==> src/rtl/update_filter.sv <==
// Four-lane compaction stage: left-packs valid update words into slots 0..n-1
// and emits a thermometer valid mask (MSB = slot 0), one registered cycle later.
module update_filter #(
  parameter int LANES  = 4,
  parameter int WORD_W = 64
) (
  input  logic              clk,
  input  logic              rst,
  input  logic              last_input_in,
  input  logic [LANES-1:0]  word_in_valid,
  input  logic [WORD_W-1:0] word_in [LANES-1:0],
  output logic              last_input_out,
  output logic [LANES-1:0]  word_out_valid,
  output logic [WORD_W-1:0] word_out [LANES-1:0]
);

  localparam int CNT_W = $clog2(LANES + 1);

  // Number of set bits in mask strictly below position k.
  function automatic logic [CNT_W-1:0] count_below(input logic [LANES-1:0] mask,
                                                   input int k);
    logic [CNT_W-1:0] c;
    c = '0;
    for (int i = 0; i < LANES; i++) begin
      if (i < k && mask[i]) c = c + 1'b1;
    end
    return c;
  endfunction

  logic [CNT_W-1:0]  rank      [LANES-1:0];
  logic [CNT_W-1:0]  valid_cnt;
  logic [WORD_W-1:0] word_d    [LANES-1:0];
  logic [WORD_W-1:0] word_q    [LANES-1:0];
  logic [LANES-1:0]  valid_d;
  logic [LANES-1:0]  valid_q;
  logic              last_d;
  logic              last_q;

  genvar gi;

  // A valid lane's rank is the output slot it lands in.
  generate
    for (gi = 0; gi < LANES; gi++) begin : g_rank
      assign rank[gi] = count_below(word_in_valid, gi);
    end
  endgenerate

  assign valid_cnt = count_below(word_in_valid, LANES);

  // Each slot picks the unique valid lane whose rank equals the slot index;
  // slots with no such lane stay zero.
  generate
    for (gi = 0; gi < LANES; gi++) begin : g_slot
      always_comb begin
        word_d[gi] = '0;
        for (int k = 0; k < LANES; k++) begin
          if (word_in_valid[k] && (rank[k] == CNT_W'(gi))) begin
            word_d[gi] = word_in[k];
          end
        end
      end
    end
  endgenerate

  // Slot j is qualified by bit LANES-1-j.
  generate
    for (gi = 0; gi < LANES; gi++) begin : g_therm
      assign valid_d[LANES-1-gi] = (valid_cnt > CNT_W'(gi));
    end
  endgenerate

  assign last_d = last_input_in;

  always_ff @(posedge clk) begin
    if (rst) begin
      valid_q <= '0;
      last_q  <= 1'b0;
    end else begin
      valid_q <= valid_d;
      last_q  <= last_d;
    end
  end

  generate
    for (gi = 0; gi < LANES; gi++) begin : g_word_reg
      always_ff @(posedge clk) begin
        if (rst) begin
          word_q[gi] <= '0;
        end else begin
          word_q[gi] <= word_d[gi];
        end
      end
      assign word_out[gi] = word_q[gi];
    end
  endgenerate

  assign word_out_valid = valid_q;
  assign last_input_out = last_q;

endmodule

==> config.mk <==
export PLATFORM = asap7
export DESIGN_NAME = update_filter
export DESIGN_NICKNAME = d
export VERILOG_FILES = /design/src/rtl/update_filter.sv
export SDC_FILE = /design/constraint.sdc
export NUM_CORES = 1
export LEC_CHECK = 0
export BUFFER_PORTS_ARGS = -buffer_cell BUFx2_ASAP7_75t_R
export CORE_MARGIN = 0.5
export CORE_UTILIZATION = 47
export CORNER = TC
export CTS_BUF_LIST = BUFx4_ASAP7_75t_R
export DETAILED_ROUTE_END_ITERATION = 6
export GPL_ROUTABILITY_DRIVEN = 1
export PLACE_DENSITY = 0.79
export SYNTH_ARGS = -nofsm -noshare
export SYNTH_HDL_FRONTEND = slang
export SYNTH_SLANG_ARGS = --single-unit
==> constraint.sdc <==
# times in ps, capacitances in fF
create_clock -name clk -period 230 [get_ports clk]
set_clock_uncertainty 15 [all_clocks]
set_input_delay 0 -clock clk [delete_from_list [all_inputs] [get_ports clk]]
set_output_delay 0 -clock clk [all_outputs]
set_load 5 [all_outputs]
==> out/metrics.yaml <==
status: "finished, violations left"
violations: "hold timing"
route.m3.wl_microns: 3920
drc_errors: 0
tightestPinTransition_ps: 237
viasPerCell: 7.21
h-tree-depth: 2
root_buffer: "BUFx4"
die_y_microns: 20.8
syn-num-nets: 1784
synth_cell_types: 17
m2Wirelength_microns: 1900
ctsResizeCount: 0
firstDrtPassIters: 5
power_mw: 3.69
vdd_drop_max_uv: 4760
tns_ps: 0
grtUsagem3_pct: 34.7
synth_cells: 1520
clock-sinks: 261
min_period_over_period_pct: 98.6
path_cells: "BUFx4 > BUFx3 > BUFx3 > AO221x1 > BUFx2 > OA21x2 > BUFx2"
numCtsBuffers: 47
layout.nets: 3221
powerDensity_nw_per_um2: 12300
fin_cells: 3131
synthTopCellsByArea: "DFFHQNx1 (42%), OA21x2 (18%), AND2x2 (6.4%), INVx1 (6.3%), AND3x1 (6.3%)"
vias: 22560
die-width_microns: 20.8
avgRoutedWirePerCell_microns: 2.45
core_region_area_sq_um: 388
power.share.switching_pct: 30.3
synth_top_area_share_pct: 41.5
pin_count: 524
ant_nets: 0
m4_usage_pct: 6.71
postCtsSetupRepairBufs: 0
combPwrFrac_pct: 31.6
port_buffers: 523
syn_to_final_growth_pct: 63.0
m4_length_microns: 1300
dp_hpwl_microns: 3770
syn-cell-area_sq_um: 183
busiest_layer: "M3"
drv_cap: 0
die_area_sq_um: 431
fin_hold_ws_ps: -48.2
ys_seq_area_share_pct: 41.5
clk_pin_slew_ps: 18
grt_setup_unrepaired: "no"
drive_above_1_share_pct: 69.3
grt_pass1_vias: 17905
num_antenna_cells: 0
relSlewSlack_pct: 26.0
critPathMaxFanout: 82
cellLeakagePower_nw: 289
finalCriticalPeriod_ps: 227
slowest_stage: "BUFx3"
required_ps: 302
p_sw_mw: 1.12
synth_largest_area_cell: "DFFHQNx1"
synth-seq-cells: 261
p_clk_share_pct: 28.7
slowest_delay_ps: 75
rows: 73
gr-usage-all-layers_pct: 16.5
drt_first_iter_violations: 595
wirelength_microns: 7680
numPlacedInstances: 2096
drv_slew: 0
syn_avg_cell_area_sq_um: 0.121
setup.worst_path.start_class: "primary input"
crit_type: "in -> reg"
final_common_cell: "BUFx2"
cts_tree: "done"
final-setup-viol-count: 0
grt_pass1_wl_microns: 9080
layout_common_cells: "BUFx2 (1,479), OA21x2 (320), INVx1 (264)"
hold_class: "in -> reg"
final_hold_viol_count: 218
p_seq_share_pct: 39.7
globalplace.congestion: 0.584
intPower_mw: 2.57
grt.m2_usage_pct: 32.9
worstPathArrival_ps: 298
clock_path_buffers: 3
cp-end-kind: "flop"
grt_start_max_net_pins: 84
yosysWarnings: 1
initial_core_util_pct: 47.2
max_freq_mhz: 4410
grt_remaining_overflow: 0
[state kept, by name (all words and copies together), names as in the netlist]
| signal | count |
|---|---|
| word_out_valid | 4 |
| word_q | 256 |
| last_input_out | 1 |
[cells in the mapped netlist]
cell,number
FAx1,1
AO221x1,64
AND2x2,135
XOR2x2,1
AND3x1,131
AO21x1,127
INVx2,2
BUFx2,135
DFFHQNx1,261
BUFx3,5
OAI21x1,1
BUFx6f,3
AO32x1,65
OR3x1,3
OA21x2,320
INVx1,265
OA211x2,1
[power groups by stage]
stage	logic (mW)	clock network [mW]	registers (mW)
floorplan	0.567	0	1.51
global placement	0.809	0	1.51
finish	1.16	1.06	1.46
CTS	0.932	1.02	1.46
global route	1.19	1.09	1.47
detailed placement	0.814	0	1.51
[final timing paths]
path | startpoint | slack, ps | to | cells past startpoint
max | word_in_valid[0] | 3 | word_q[0][52]$_SDFF_PP0_ | 7
min | word_in[117] | -48 | word_q[0][117]$_SDFF_PP0_ | 4
[critical path: cells and delay by family]
family | cells | cell delay, ps
buffers and inverters | 5 | 161
AOI/OAI and AO/OA | 2 | 91
[area by class of cell]
type	count	area [sq um]
Tap cell	146	4.26
Clock buffer	66	6.74
Clock inverter	11	0.671
Multi-Input combinational cell	849	84.8
Timing Repair Buffer	1531	114
Inverter	267	11.8
Fill cell	1406	89.6
Sequential cell	261	76.1
[per-layer routing]
layer / vias up / part of all wire [%]
M1: 8019 / -
M2: 10996 / 25
M3: 2860 / 51
M4: 681 / 17
M5: 2 / 7.2
M6: 2 / 0.013
M7: - / 0.039
[cells by family (layout without fill, tap and decap cells)]
logic type	after synthesis	count (layout)	share of synthesized area (%)
xor+xnor	1	1	0.0875
compound gates	578	578	33.2
flops	261	261	41.5
buf+inv	410	1875	12.2
fa+ha+maj	1	1	0.111
simple gates	269	269	12.8
[timing repair]
item                                   CTS  global route
hold buffers                           435           523
endpoints found under the hold margin  261           261
setup endpoints to repair                0             0
[stage by stage]
| stage | setup slack [ps] | area [sq um] | util, % |
|---|---|---|---|
| 2_1_floorplan | -3.32 | 184 | - |
| 3_3_place_gp | -52.1 | 222 | 57.0 |
| 3_5_place_dp | -55.3 | 222 | 57.0 |
| 4_1_cts | 15.7 | 261 | 67.1 |
| 5_1_grt | 2.97 | 299 | 76.9 |
| 6_report | 3.27 | 299 | 76.9 |
No activity file was read; power rests on OpenSTA's default activity.
